### src/rtl/instr_fetch.sv
// Instruction fetch stage: holds the PC, applies static branch prediction
// and buffers fetched instructions in a FIFO queue for the decoder.
module instr_fetch #(
    parameter int          IQ_DEPTH = 16,
    parameter logic [31:0] RESET_PC = 32'h0
) (
    input  logic        clk,
    input  logic        rst_in,
    input  logic        rdy_in,
    input  logic        roll_back,
    input  logic [31:0] rollback_pc,
    output logic [31:0] if_ain,
    input  logic        if_instr_out_en,
    input  logic [31:0] if_instr_out,
    output logic        iq_out_valid,
    output logic [31:0] iq_out_instr,
    output logic [31:0] iq_out_pc,
    output logic        iq_out_pred_taken,
    input  logic        iq_out_ready
);

    localparam int PTR_W = $clog2(IQ_DEPTH);
    localparam logic [PTR_W:0] FULL_CNT = (PTR_W + 1)'(IQ_DEPTH);

    localparam logic [6:0] OP_JAL    = 7'b1101111;
    localparam logic [6:0] OP_BRANCH = 7'b1100011;

    logic [31:0]      pc;
    logic [PTR_W-1:0] head;
    logic [PTR_W-1:0] tail;
    logic [PTR_W:0]   count;

    logic [31:0] iq_instr [IQ_DEPTH];
    logic [31:0] iq_pc    [IQ_DEPTH];
    logic        iq_pred  [IQ_DEPTH];

    logic signed [31:0] imm_j;
    logic signed [31:0] imm_b;
    logic               pred;
    logic [31:0]        next_pc;
    logic               push;
    logic               pop;

    // Static prediction: JAL always taken, backward conditional branches taken.
    always_comb begin
        imm_j   = {{11{if_instr_out[31]}}, if_instr_out[31], if_instr_out[19:12],
                   if_instr_out[20], if_instr_out[30:21], 1'b0};
        imm_b   = {{19{if_instr_out[31]}}, if_instr_out[31], if_instr_out[7],
                   if_instr_out[30:25], if_instr_out[11:8], 1'b0};
        pred    = 1'b0;
        next_pc = pc + 32'd4;
        case (if_instr_out[6:0])
            OP_JAL: begin
                pred    = 1'b1;
                next_pc = pc + $unsigned(imm_j);
            end
            OP_BRANCH: begin
                pred = if_instr_out[31];
                if (if_instr_out[31]) next_pc = pc + $unsigned(imm_b);
            end
            default: ;
        endcase
    end

    // Full is judged before any same-cycle pop, so a full queue never pushes.
    assign push = if_instr_out_en && (count != FULL_CNT);
    assign pop  = iq_out_ready && (count != '0);

    always_ff @(posedge clk or negedge rst_in) begin
        if (!rst_in) begin
            pc    <= RESET_PC;
            head  <= '0;
            tail  <= '0;
            count <= '0;
        end else if (rdy_in) begin
            if (roll_back) begin
                pc    <= rollback_pc;
                head  <= '0;
                tail  <= '0;
                count <= '0;
            end else begin
                if (push) begin
                    tail <= tail + 1'b1;
                    pc   <= next_pc;
                end
                if (pop) head <= head + 1'b1;
                count <= count + {{PTR_W{1'b0}}, push} - {{PTR_W{1'b0}}, pop};
            end
        end
    end

    // Queue payload carries no reset; validity is tracked solely by count.
    always_ff @(posedge clk) begin
        if (rdy_in && !roll_back && push) begin
            iq_instr[tail] <= if_instr_out;
            iq_pc[tail]    <= pc;
            iq_pred[tail]  <= pred;
        end
    end

    assign if_ain            = pc;
    assign iq_out_valid      = (count != '0);
    assign iq_out_instr      = iq_out_valid ? iq_instr[head] : 32'h0;
    assign iq_out_pc         = iq_out_valid ? iq_pc[head]    : 32'h0;
    assign iq_out_pred_taken = iq_out_valid ? iq_pred[head]  : 1'b0;

endmodule

### config.mk
export PLATFORM = asap7
export DESIGN_NAME = instr_fetch
export DESIGN_NICKNAME = d
export VERILOG_FILES = /design/src/rtl/instr_fetch.sv
export SDC_FILE = /design/constraint.sdc
export NUM_CORES = 1
export LEC_CHECK = 0
export BUFFER_PORTS_ARGS = -buffer_cell BUFx4_ASAP7_75t_R
export CAP_MARGIN = 5
export CORE_ASPECT_RATIO = 0.8
export CORE_MARGIN = 1.5
export CORE_UTILIZATION = 60
export CORNER = WC
export DETAILED_ROUTE_END_ITERATION = 12
export HOLD_SLACK_MARGIN = 8.0
export PLACE_DENSITY = 0.79
export SYNTH_ARGS = -nofsm -noshare
export SYNTH_HDL_FRONTEND = slang
export SYNTH_SLANG_ARGS = --single-unit
export TNS_END_PERCENT = 30
### constraint.sdc
# times in ps, capacitances in fF
create_clock -name clk -period 1279 [get_ports clk]
set_input_delay 63.95 -clock clk [delete_from_list [all_inputs] [get_ports clk]]
set_output_delay 63.95 -clock clk [all_outputs]
set_load 0.5 [all_outputs]
After elaboration in Yosys (flattened, before gate mapping). Memories as Yosys holds them, arrays and structs flattened. Cells that the tools add are included.

Add/subtract/negate cells: 7. Eq/ne operators: 3. Muxes and demuxes: 15. Reductions and logical operators: 10.

Operators with widths (count): 32-bit 2-to-1 mux (5); 32-bit adder (2); 32-bit one-hot mux with 2 select lines (1); 32-bit by 3-bit adder with 32-bit output (second input constant) (1); 4-bit 2-to-1 mux (4); 7-bit == test (second input constant) (2); 4-bit by 1-bit adder with 4-bit output (second input constant) (2); 5-bit by 1-bit adder with 5-bit output (1); 5-bit 2-to-1 mux (1); 5-bit != test (second input constant) (1); 5-bit nonzero test (1); 5-bit by 1-bit subtractor with 5-bit output (1); 1-bit logical AND (4); 2-bit AND reduction (2); 2-bit nonzero test (2); 1-bit 2-to-1 mux (3); 1-bit one-hot mux with 2 select lines (1); 1-bit logical NOT (1).

Flip-flop bits (word level): 45. Bits in writable memories: 1040. Input bits: 70. Word-level logic and storage cells: 42. Memories kept: 3.

Memories: iq_instr (depth 16, bits a word 32, rd ports 1, clocked after memory_dff 0, write ports 1, RTL line 33) `logic [31:0] iq_instr [IQ_DEPTH];`; iq_pc (depth 16, bits a word 32, rd ports 1, clocked after memory_dff 0, write ports 1, RTL line 34) `logic [31:0] iq_pc [IQ_DEPTH];`; iq_pred (depth 16, bits a word 1, rd ports 1, clocked after memory_dff 0, write ports 1, RTL line 35) `logic iq_pred [IQ_DEPTH];`.

Longest topological paths before layout. Gate-level depths: netlist (run 1).

Word-level depth: 5. Mapped depth: 15. Gate-level depth less buffers: 13.

Least setup slack after synthesis (run 1). Ideal clock, no wire load.

Kind: register to register. Start: register pc[2] (netlist: if_ain[2]). End: register pc[31] (netlist: if_ain[31]). Library setup time: 13.0 ps. Arrival: 722.9 ps. Slack: 543.1 ps. Stages on the path, launching flop included: 13. Path buffers: 2. Clock period less this slack: 735.9 ps. Cell sequence: DFFASRHQNx1 > BUFx3 > OR5x1 > OR4x1 > BUFx6f > OR3x1 > OR5x1 > OR2x2 > OR3x1 > XNOR2x1 > AO21x1 > OR3x1 > AO221x1.

Longest elaborated chain between the ends: 5. Elaborated cells between the ends (all ways): 7.

RTL lines: start: declaration (RTL line 28) `logic [31:0] pc;`; start signal: assignment (RTL line 77) `pc <= rollback_pc;`; start signal: assignment (RTL line 84) `pc <= next_pc;`; 32-bit by 3-bit adder with 32-bit output or 32-bit adder (tied branches) (RTL line 51, 59); 32-bit 2-to-1 mux (RTL line 59) `if (if_instr_out[31]) next_pc = pc + $unsigned(imm_b);`; 32-bit one-hot mux with 2 select lines * (RTL line 52) `case (if_instr_out[6:0])`; 32-bit 2-to-1 mux * (RTL line 82) `if (push) begin`; 32-bit 2-to-1 mux * (RTL line 76) `if (roll_back) begin`.

Every way passes the cells marked *; elsewhere a longest branch is shown, timed or not. The select of a mux whose other input is x is not followed. A chain may end at the register's enable or synchronous reset.

Worst setup path after layout (run 1).
Start: register head[0]. End: output iq_out_pc[0].

Longest elaborated chain between the ends: 2.

RTL lines: start: declaration (RTL line 29) `logic [PTR_W-1:0] head;`; start signal: assignment (RTL line 86) `if (pop) head <= head + 1'b1;`; memory read 16 x 32 bit; 32-bit 2-to-1 mux (RTL line 104) `assign iq_out_pc = iq_out_valid ? iq_pc[head] : 32'h0;`; end: declaration (RTL line 17) `output logic [31:0] iq_out_pc,`.

Every way passes these cells.

==> results of run 1 <==
## through the flow
step	utilization	setup slack, ps	hold slack [ps]	power (W)
detailed placement	0.599	399	95.2	0.00234
global placement	0.599	413	95.4	0.00233
floorplan	-	543	35.7	0.00208
CTS	0.627	238	8.55	0.00290
finish	0.627	200	19.4	0.00291
global route	0.627	183	9.51	0.00299
## flip-flops by register name (all words and copies together), names as in the netlist
register / count
head: 4
iq_pc: 512
tail: 4
count: 5
if_ain: 32
iq_instr: 512
iq_pred: 16
## kinds of logic (layout without fill, tap and decap cells)
group,after synthesis,count (layout),share of synthesized area
buf+inv,1148,1072,0.0854
xor+xnor,97,97,0.0192
other cells,1,45,0.0000539
compound gates,2163,2163,0.275
simple gates,2049,2049,0.223
flops,1085,1085,0.395
fa+ha+maj,13,13,0.00237
## what timing repair did
item | in CTS | in global routing
setup buffers | 0 | 0
hold endpoints to repair | 575 | 1
hold buffers | 174 | 1
## tightest hold or removal path, delay by kind of cell
family	cells	cell delay, ps
buffers and inverters	2	71
AND/OR/NAND/NOR	1	41
AO/OA/AOI/OAI	1	32
## final cells by class
| class | count | area share |
|---|---|---|
| multi-input combinational | 4322 | 0.501 |
| sequential | 1085 | 0.380 |
| timing repair buffer | 467 | 0.0493 |
| clock buffer | 89 | 0.0263 |
| inverter | 501 | 0.0262 |
| tap | 303 | 0.0105 |
| clock inverter | 15 | 0.00393 |
| tie | 45 | 0.00234 |
## synth_stat cells
cell type,n,area [um^2]
BUFx2,642,46.8
OR4x1,19,1.94
NAND3x1,4,0.642
XNOR2x2,74,11.9
OR2x2,25,2.19
OA31x2,2,0.437
OA222x2,3,0.525
DFFASRHQNx1,45,17.1
OA22x2,2,0.292
DFFHQNx1,1040,303
INVx1,501,21.9
AO211x2,3,0.700
OAI21x1,117,13.6
AOI211x1,3,0.525
AO221x1,37,5.39
MAJx2,10,1.31
AND2x2,260,22.7
OAI22x1,5,0.729
BUFx3,2,0.175
AO32x1,11,1.28
OR3x1,203,17.8
AO222x2,1,0.175
AND4x1,33,3.37
NOR2x1,324,28.3
OA21x2,672,68.6
XNOR2x1,1,0.175
TIEHIx1,1,0.0437
AND3x1,193,16.9
XOR2x2,22,3.53
OA211x2,548,63.9
AOI21x1,19,2.22
AND5x1,5,0.583
BUFx6f,3,0.437
NAND2x1,973,85.1
OR5x1,9,1.05
FAx1,3,0.612
AO22x1,8,1.05
AO21x1,731,63.9
AO33x2,1,0.146
NOR3x1,1,0.160
## how the worst max path moves through the flow
stage                           from  slack, ps                     end
6_report         head[0]$_DFFE_PN0P_        200            iq_out_pc[0]
5_1_grt          head[0]$_DFFE_PN0P_        183            iq_out_pc[0]
4_1_cts          head[0]$_DFFE_PN0P_        238        iq_out_instr[12]
3_5_place_dp   if_ain[2]$_DFFE_PN0P_        399  if_ain[24]$_DFFE_PN0P_
3_3_place_gp   if_ain[2]$_DFFE_PN0P_        413  if_ain[24]$_DFFE_PN0P_
2_1_floorplan  if_ain[2]$_DFFE_PN0P_        543  if_ain[31]$_DFFE_PN0P_
## power by group
group	internal, W	leakage, nW	switching, W
Sequential	0.000971	3240	0.0000759
Clock	0.000293	509	0.000285
Combinational	0.000685	7100	0.000592
## layer usage
| layer | track usage | vias up | wire, um |
|---|---|---|---|
| M2 | 0.386 | 33020 | 7410 |
| M1 | - | 21757 | - |
| M4 | 0.0477 | 402 | 3690 |
| M3 | 0.282 | 5325 | 9080 |
| M7 | 0.000458 | - | 10 |
| M6 | 0.0000765 | 4 | 12 |
| M5 | 0.0188 | 14 | 399 |
## cells in the final DEF (no fill, tap or decap), types with 37 or more instances in the layout
master / netlist / routed
DFFHQNx1: 1040 / 1040
AND3x1: 193 / 193
NAND2x1: 973 / 973
AO221x1: 37 / 37
TIEHIx1: 1 / 45
XNOR2x2: 74 / 74
OA211x2: 548 / 548
OR3x1: 203 / 203
AND2x2: 260 / 260
NOR2x1: 324 / 324
INVx1: 501 / 496
DFFASRHQNx1: 45 / 45
BUFx4: 0 / 167
OA21x2: 672 / 672
BUFx2: 642 / 251
AO21x1: 731 / 731
BUFx16f: 0 / 52
OAI21x1: 117 / 117
==> flow_metrics.py, run 1 <==
metrics = {
    "status": {
        "outcome": "finished clean",
    },
    "cts": {
        "clk_latency_ps": 170,
        "cts_tree": "built",
        "cts.path.max_buffers": 3,
        "clock-root-buffer": "BUFx8",
        "htreeDepth": 2,
        "cts_buffers": 57,
        "cts.sinks": 1085,
        "clk_pin_slew_worst_paths_ps": 27,
    },
    "sta": {
        "tightest_slew_ps": 295,
        "tns_ps": 0,
        "setup_viol": 0,
        "rsz0062_at_grt": "false",
        "fmax_mhz": 927,
        "fin_crit_sh": 0.844,
        "slew_headroom": 0.0794,
        "slew_violations": 0,
        "finalHoldViolCount": 0,
        "finClkSkew_ps": 25.6,
        "fin_crit_ps": 1079,
    },
    "synthesis": {
        "ys_ff_latch": 1085,
        "syn_avg_cell_area_um2": 0.124,
        "ys_warn_count": 1,
        "syn_area_um2": 812,
        "synth_cell_types": 40,
        "yosysSeqAreaShare": 0.395,
        "syn_inst": 6556,
    },
    "placement": {
        "dp.cells": 6548,
        "dpl-instance-area_um2": 804,
        "dp_hpwl_um": 12100,
        "portBuffers": 167,
        "place.gp.congestion": 0.600,
    },
    "setup_path": {
        "worstPathRequired_ps": 1215,
        "r2r_end": "if_ain[30]$_DFFE_PN0P_",
        "slowest_delay_ps": 147,
        "crit_buf_inv": 4,
        "cp_max_fo": 68,
        "cp.arrival_ps": 1015,
        "critPathKind": "flip-flop to primary output",
        "path_cells": "BUFx5 -> BUFx5 -> BUFx5 -> NAND2x1 -> OA211x2 -> OR3x1 -> OA211x2 -> OA21x2 -> BUFx4",
        "path_delay_family": "buffers and inverters",
        "cp_slowest_cell": "BUFx5",
        "reg2reg_depth": 11,
        "crit_path_end_kind": "primary output",
        "rrSetupSlack_ps": 362,
        "cp_common_cell": "BUFx5",
        "cp_num_cells": 9,
        "r2r-start": "if_ain[2]$_DFFE_PN0P_",
        "start_kind": "flip-flop",
    },
    "layout": {
        "final-seq-area_um2": 320,
        "fill_cells": 6797,
        "fin_nets": 6552,
        "multiInputGateArea_um2": 422,
        "layout-drive-gt1-share": 0.337,
        "diodes": 0,
        "design_area_um2": 842,
        "area_growth_pct": 3.75,
        "stdcell_count": 6827,
    },
    "floorplanning": {
        "dieArea_mm2": 0.00158,
        "num_rows": 121,
        "die_h_um": 35.9,
        "start_util": 0.604,
        "core_mm2": 0.00134,
        "io_pins": 168,
        "die_w_um": 44.1,
    },
    "global_routing": {
        "grt-ovfl-total": 0,
        "grt_usage": 0.150,
        "grt_max_degree": 101,
        "grt_pass1_wl_um": 30000,
        "grt_pass1_vias": 51131,
    },
    "power_and_ir_drop": {
        "p_leak_nw": 10800,
        "pwr_density_cell_mw_per_mm2": 3460,
        "worst_ir_drop_vdd_mv": 1.78,
    },
    "route": {
        "dr.pass1.iters": 4,
        "drt_iter0_drc": 1628,
        "vias_per_cell": 8.87,
        "wl_per_cell_um": 3.02,
        "wl_um": 20600,
        "ant_nets": 0,
        "num_vias": 60522,
        "drc_errors": 0,
    },
    "min_path": {
        "worstHoldEndpoint": "if_ain[0]$_DFFE_PN0P_",
        "min_from": "rdy_in",
        "holdCritPathClass": "primary input to flip-flop",
        "hold_depth": 4,
    },
    "job": {
        "maxCapViolCount": 0,
    },
}
Note: power is estimated with default switching activity, not from simulation.
==> inputs of run 2 (changes only) <==
Settings changed: CORE_UTILIZATION 60 to 57.
Clock period 1279 ps to 945 ps, I/O delays scaled along.
==> run 2 against run 1 <==
Net effect:
- via count rose by 0.20%
- clock-buffer cell count fell by 2
- design area rose by 0.37%
- die area rose by 4.9%
- clock skew fell by 0.15 ps
- first-iteration DRC count fell by 2.8%
- non-clock buffer count rose by 44
- sequential share of layout area fell by 0.14 points
- routed wire length rose by 1.2%
- critical path type unchanged
==> flow_metrics.py, run 2 (synthesis gave the netlist of run 1 again) <==
metrics = {
    "floorplanning": {
        "die_h_um": 36.7,
        "io_pins": 168,
        "die_w_um": 45.2,
        "dieArea_mm2": 0.00166,
        "num_rows": 124,
        "core_mm2": 0.00141,
        "start_util": 0.575,
    },
    "layout": {
        "diodes": 0,
        "final_common_cell": "DFFHQNx1",
        "layout-drive-gt1-share": 0.341,
        "multiInputGateArea_um2": 422,
        "final_cell_mix": "1040 x DFFHQNx1, 973 x NAND2x1, 731 x AO21x1",
        "final-seq-area_um2": 320,
        "design_area_um2": 845,
        "fin_nets": 6595,
        "area_growth_pct": 4.14,
        "fill_cells": 7092,
    },
    "setup_path": {
        "crit_buf_inv": 3,
        "slowest_delay_ps": 169,
        "worstPathRequired_ps": 898,
        "crit_path_end_kind": "primary output",
        "cp.arrival_ps": 842,
        "cp_slowest_cell": "DFFASRHQNx1",
        "start_kind": "flip-flop",
        "critPathKind": "flip-flop to primary output",
        "path_delay_family": "buffers and inverters",
        "cp_max_fo": 82,
        "path_cells": "BUFx6f -> BUFx6f -> NAND2x1 -> OA211x2 -> OR3x1 -> OA211x2 -> OA21x2 -> BUFx4",
    },
    "cts": {
        "htreeDepth": 2,
        "cts_buffers": 56,
        "cts_tree": "built",
        "postCtsHoldBufs": 181,
        "postCtsSetupBuffers": 0,
        "clock-root-buffer": "BUFx8",
        "cts.path.max_buffers": 3,
        "clk_latency_ps": 168,
        "cts.sinks": 1085,
        "clk_pin_slew_worst_paths_ps": 30,
    },
    "route": {
        "ant_nets": 0,
        "dr.pass1.iters": 4,
        "drc_errors": 0,
        "vias_per_cell": 8.82,
        "wl_per_cell_um": 3.03,
        "num_vias": 60645,
        "wl_m2_um": 7330,
        "wl_um": 20800,
        "route.m4.wl_um": 3870,
        "drt_iter0_drc": 1582,
        "route.m3.wl_um": 9250,
    },
    "power_and_ir_drop": {
        "worst_ir_drop_vdd_mv": 2.65,
        "pwr_density_cell_mw_per_mm2": 4650,
        "p_leak_nw": 10900,
    },
    "sta": {
        "tns_ps": 0,
        "rsz0062_at_grt": "false",
        "slew_violations": 0,
        "tightest_slew_ps": 284,
        "finalHoldViolCount": 0,
        "setup_viol": 0,
        "fin_crit_ps": 889,
        "fin_crit_sh": 0.941,
        "fmax_mhz": 1120,
        "slew_headroom": 0.112,
        "finClkSkew_ps": 25.5,
    },
    "placement": {
        "place.gp.congestion": 0.612,
        "portBuffers": 167,
        "dp_hpwl_um": 12800,
        "dpl-instance-area_um2": 808,
    },
    "global_routing": {
        "grt_max_degree": 101,
        "grt-ovfl-total": 0,
        "grt_pass1_vias": 51559,
        "grt_pass1_wl_um": 30400,
        "grt_usage": 0.144,
    },
    "status": {
        "outcome": "finished clean",
    },
    "job": {
        "maxCapViolCount": 0,
    },
    "min_path": {
        "holdCritPathClass": "primary input to flip-flop",
    },
}
-- run 2: cell count changes in the layout (fill, tap and decap cells not counted), sizes merged --
| cell | before | now |
|---|---|---|
| BUF | 556 | 598 |
| INV | 510 | 511 |
| CKINVDC | 6 | 5 |
-- run 2: layer usage --
layer / vias to the layer above / share of wire / global-route usage
M1: 21842 / - / -
M7: - / 0 / 0
M3: 5325 / 0.44 / 0.270
M2: 33069 / 0.35 / 0.366
M4: 397 / 0.19 / 0.0523
M5: 12 / 0.018 / 0.0176
M6: 0 / 0.00082 / 0
-- run 2: worst paths after layout --
kind / cells after the start / start / to / slack (ps)
max in group asynchronous: 8 / rst_in / if_ain[19]$_DFFE_PN0P_ / 807
hold / removal: 4 / if_instr_out[5] / iq_instr[8][5]$_DFFE_PP_ / 17
hold reg to reg: 2 / iq_pc[8][0]$_DFFE_PP_ / iq_pc[8][0]$_DFFE_PP_ / 96
min in group asynchronous: 7 / rst_in / if_ain[13]$_DFFE_PN0P_ / 36
setup / recovery: 8 / head[0]$_DFFE_PN0P_ / iq_out_instr[3] / 56
setup reg to reg: 12 / if_ain[1]$_DFFE_PN0P_ / if_ain[30]$_DFFE_PN0P_ / 103
-- run 2: where the power goes --
group	total [W]	internal [W]	switching, W
sequential	0.00142	0.00131	0.000103
combinational	0.00175	0.000931	0.000808
clock	0.000760	0.000380	0.000380
-- run 2: stage by stage --
step	utilization	setup slack, ps	total power, W	hold slack [ps]	cells
floorplan	-	209	0.00281	19.0	6600
global placement	0.572	155	0.00316	95.4	6594
detailed placement	0.572	145	0.00317	95.0	6594
CTS	0.599	55.8	0.00392	8.80	6877
global route	0.599	29.1	0.00403	11.5	6877
finish	0.599	55.9	0.00393	17.5	6877
-- run 2: worst reg2reg max path, delay by kind of cell (launching register included) --
kind                   cells  stage delay [ps]
AOI/OAI and AO/OA          6              408
buffers and inverters      3              184
and+or+nand+nor            3              137
DFF                        1               82
-- run 2: area by class of cell --
class / instances / share of cell area
Multi-Input combinational cell: 4322 / 0.499
Sequential cell: 1085 / 0.379
Timing Repair Buffer: 511 / 0.0540
Inverter: 501 / 0.0261
Clock buffer: 87 / 0.0253
Tap cell: 311 / 0.0107
Clock inverter: 15 / 0.00333
Tie cell: 45 / 0.00233
==> inputs of run 3 (changes only) <==
Settings changed: CORE_UTILIZATION 57 to 60.
Clock period 945 ps to 845 ps, I/O delays scaled along.
==> run 3 against run 2 <==
Net effect:
- worst setup slack worse by 37 ps
- via count is 0.90% lower
- clock-buffer cell count is 3 lower
- register-to-register slack worse by 8 ps
- largest cell class unchanged
- highest routed layer is now M7
==> flow_metrics.py, run 3 (synthesis gave the netlist of run 1 again) <==
metrics = {
    "global_routing": {
        "grt_util_m2": 0.387,
        "grt_busiest_layer": "M2",
        "m4_usage": 0.0555,
        "grt-ovfl-total": 0,
        "use_m3": 0.280,
        "grt_max_degree": 91,
        "grt_pass1_wl_um": 30100,
        "grt_pass1_vias": 50995,
        "grt_usage": 0.151,
    },
    "sta": {
        "worst_slack_ps": 19.2,
        "finClkSkew_ps": 22.1,
        "finalHoldViolCount": 0,
        "fmax_mhz": 1210,
        "fin_crit_sh": 0.977,
        "setup_viol": 0,
        "whs_ps": 16.5,
        "fin_crit_ps": 826,
        "slew_headroom": 0.0549,
        "tightest_slew_ps": 302,
        "slew_violations": 0,
    },
    "cts": {
        "clk_latency_ps": 167,
        "cts_tree": "built",
        "htreeDepth": 2,
        "clock-root-buffer": "BUFx8",
        "cts_buffers": 56,
        "cts.sinks": 1085,
        "postCtsSetupBuffers": 0,
        "cts.path.max_buffers": 3,
        "clk_pin_slew_worst_paths_ps": 28,
    },
    "floorplanning": {
        "die_h_um": 35.9,
        "die_w_um": 44.1,
        "start_util": 0.604,
        "core_mm2": 0.00134,
        "dieArea_mm2": 0.00158,
        "num_rows": 121,
        "io_pins": 168,
    },
    "placement": {
        "dp_slack_ps": 129,
        "dp_hpwl_um": 12900,
        "portBuffers": 167,
        "place.gp.congestion": 0.609,
        "dp.cells": 6608,
    },
    "setup_path": {
        "cp_max_fo": 87,
        "crit_path_end_kind": "primary output",
        "reg2reg_depth": 11,
        "start_kind": "flip-flop",
        "cp.arrival_ps": 784,
        "critPathKind": "flip-flop to primary output",
        "worstPathRequired_ps": 803,
    },
    "min_path": {
        "hold_depth": 4,
        "holdCritPathClass": "primary input to flip-flop",
    },
    "route": {
        "wl_m2_um": 7410,
        "drc_errors": 0,
        "dr.pass1.iters": 4,
        "wl_per_cell_um": 2.99,
        "route.m4.wl_um": 3840,
        "wl_um": 20600,
        "ant_nets": 0,
        "drt_iter0_drc": 1394,
        "vias_per_cell": 8.72,
        "num_vias": 60100,
        "route.m3.wl_um": 9000,
    },
    "layout": {
        "fin_nets": 6616,
        "fill_cells": 6902,
        "final-seq-area_um2": 320,
        "multiInputGateArea_um2": 422,
        "final_common_cell": "DFFHQNx1",
        "stdcell_count": 6892,
        "area_growth_pct": 4.41,
        "final_util": 0.631,
        "layout-drive-gt1-share": 0.344,
        "diodes": 0,
        "final_cell_mix": "1040 x DFFHQNx1, 973 x NAND2x1, 731 x AO21x1",
    },
    "job": {
        "maxCapViolCount": 0,
    },
    "power_and_ir_drop": {
        "pwr_density_cell_mw_per_mm2": 5210,
        "p_leak_nw": 11000,
        "worst_ir_drop_vdd_mv": 2.63,
    },
    "status": {
        "outcome": "finished clean",
    },
}
## run 3: layout make-up
type,count,share of cell area
clock buffer,84,0.0263
timing repair buffer,532,0.0557
sequential,1085,0.378
tap,303,0.0104
clock inverter,20,0.00325
inverter,501,0.0261
multi-input combinational,4322,0.498
tie,45,0.00232
## run 3: path summary, 6_finish.rpt
kind / from / end / slack [ps]
max in group asynchronous: rst_in / count[3]$_DFFE_PN0P_ / 696
min in group asynchronous: rst_in / if_ain[21]$_DFFE_PN0P_ / 27
worst max register to register: if_ain[3]$_DFFE_PN0P_ / if_ain[30]$_DFFE_PN0P_ / 95
worst min-delay path: if_instr_out[0] / iq_instr[2][0]$_DFFE_PP_ / 16
worst max-delay path: head[1]$_DFFE_PN0P_ / iq_out_pc[5] / 19
worst min register to register: iq_pc[2][27]$_DFFE_PP_ / iq_pc[2][27]$_DFFE_PP_ / 96
## run 3: worst max-delay path, stage by stage (launching register included)
cell and delay (ps):
DFFASRHQNx1 113, BUFx5 80, BUFx10 88, OA211x2 98, OR3x1 47, OA211x2 58, OA21x2 40, BUFx4 40
## run 3: through the flow
step / setup TNS, ps / power (W) / instance area (um^2)
2_1_floorplan: 0 / 0.00315 / 813
3_3_place_gp: 0 / 0.00353 / 809
3_5_place_dp: 0 / 0.00355 / 809
4_1_cts: 0 / 0.00440 / 847
5_1_grt: -32.6 / 0.00453 / 847
6_report: 0 / 0.00441 / 847
## run 3: metal layers
metal / vias to the layer above / part of all wire
M2: 32609 / 0.36
M1: 21887 / -
M7: - / 0.00039
M5: 23 / 0.017
M4: 391 / 0.19
M3: 5184 / 0.44
M6: 6 / 0.0010
## run 3: power by group
part	switching, W	internal (W)	leakage, nW
Sequential	0.000111	0.00147	3240
Combinational	0.000907	0.00104	7230
Clock	0.000425	0.000447	511
## run 3: timing repair
action	CTS	global route
hold buffers	180	0
setup endpoints to repair	0	38
endpoints found under the hold margin	583	0
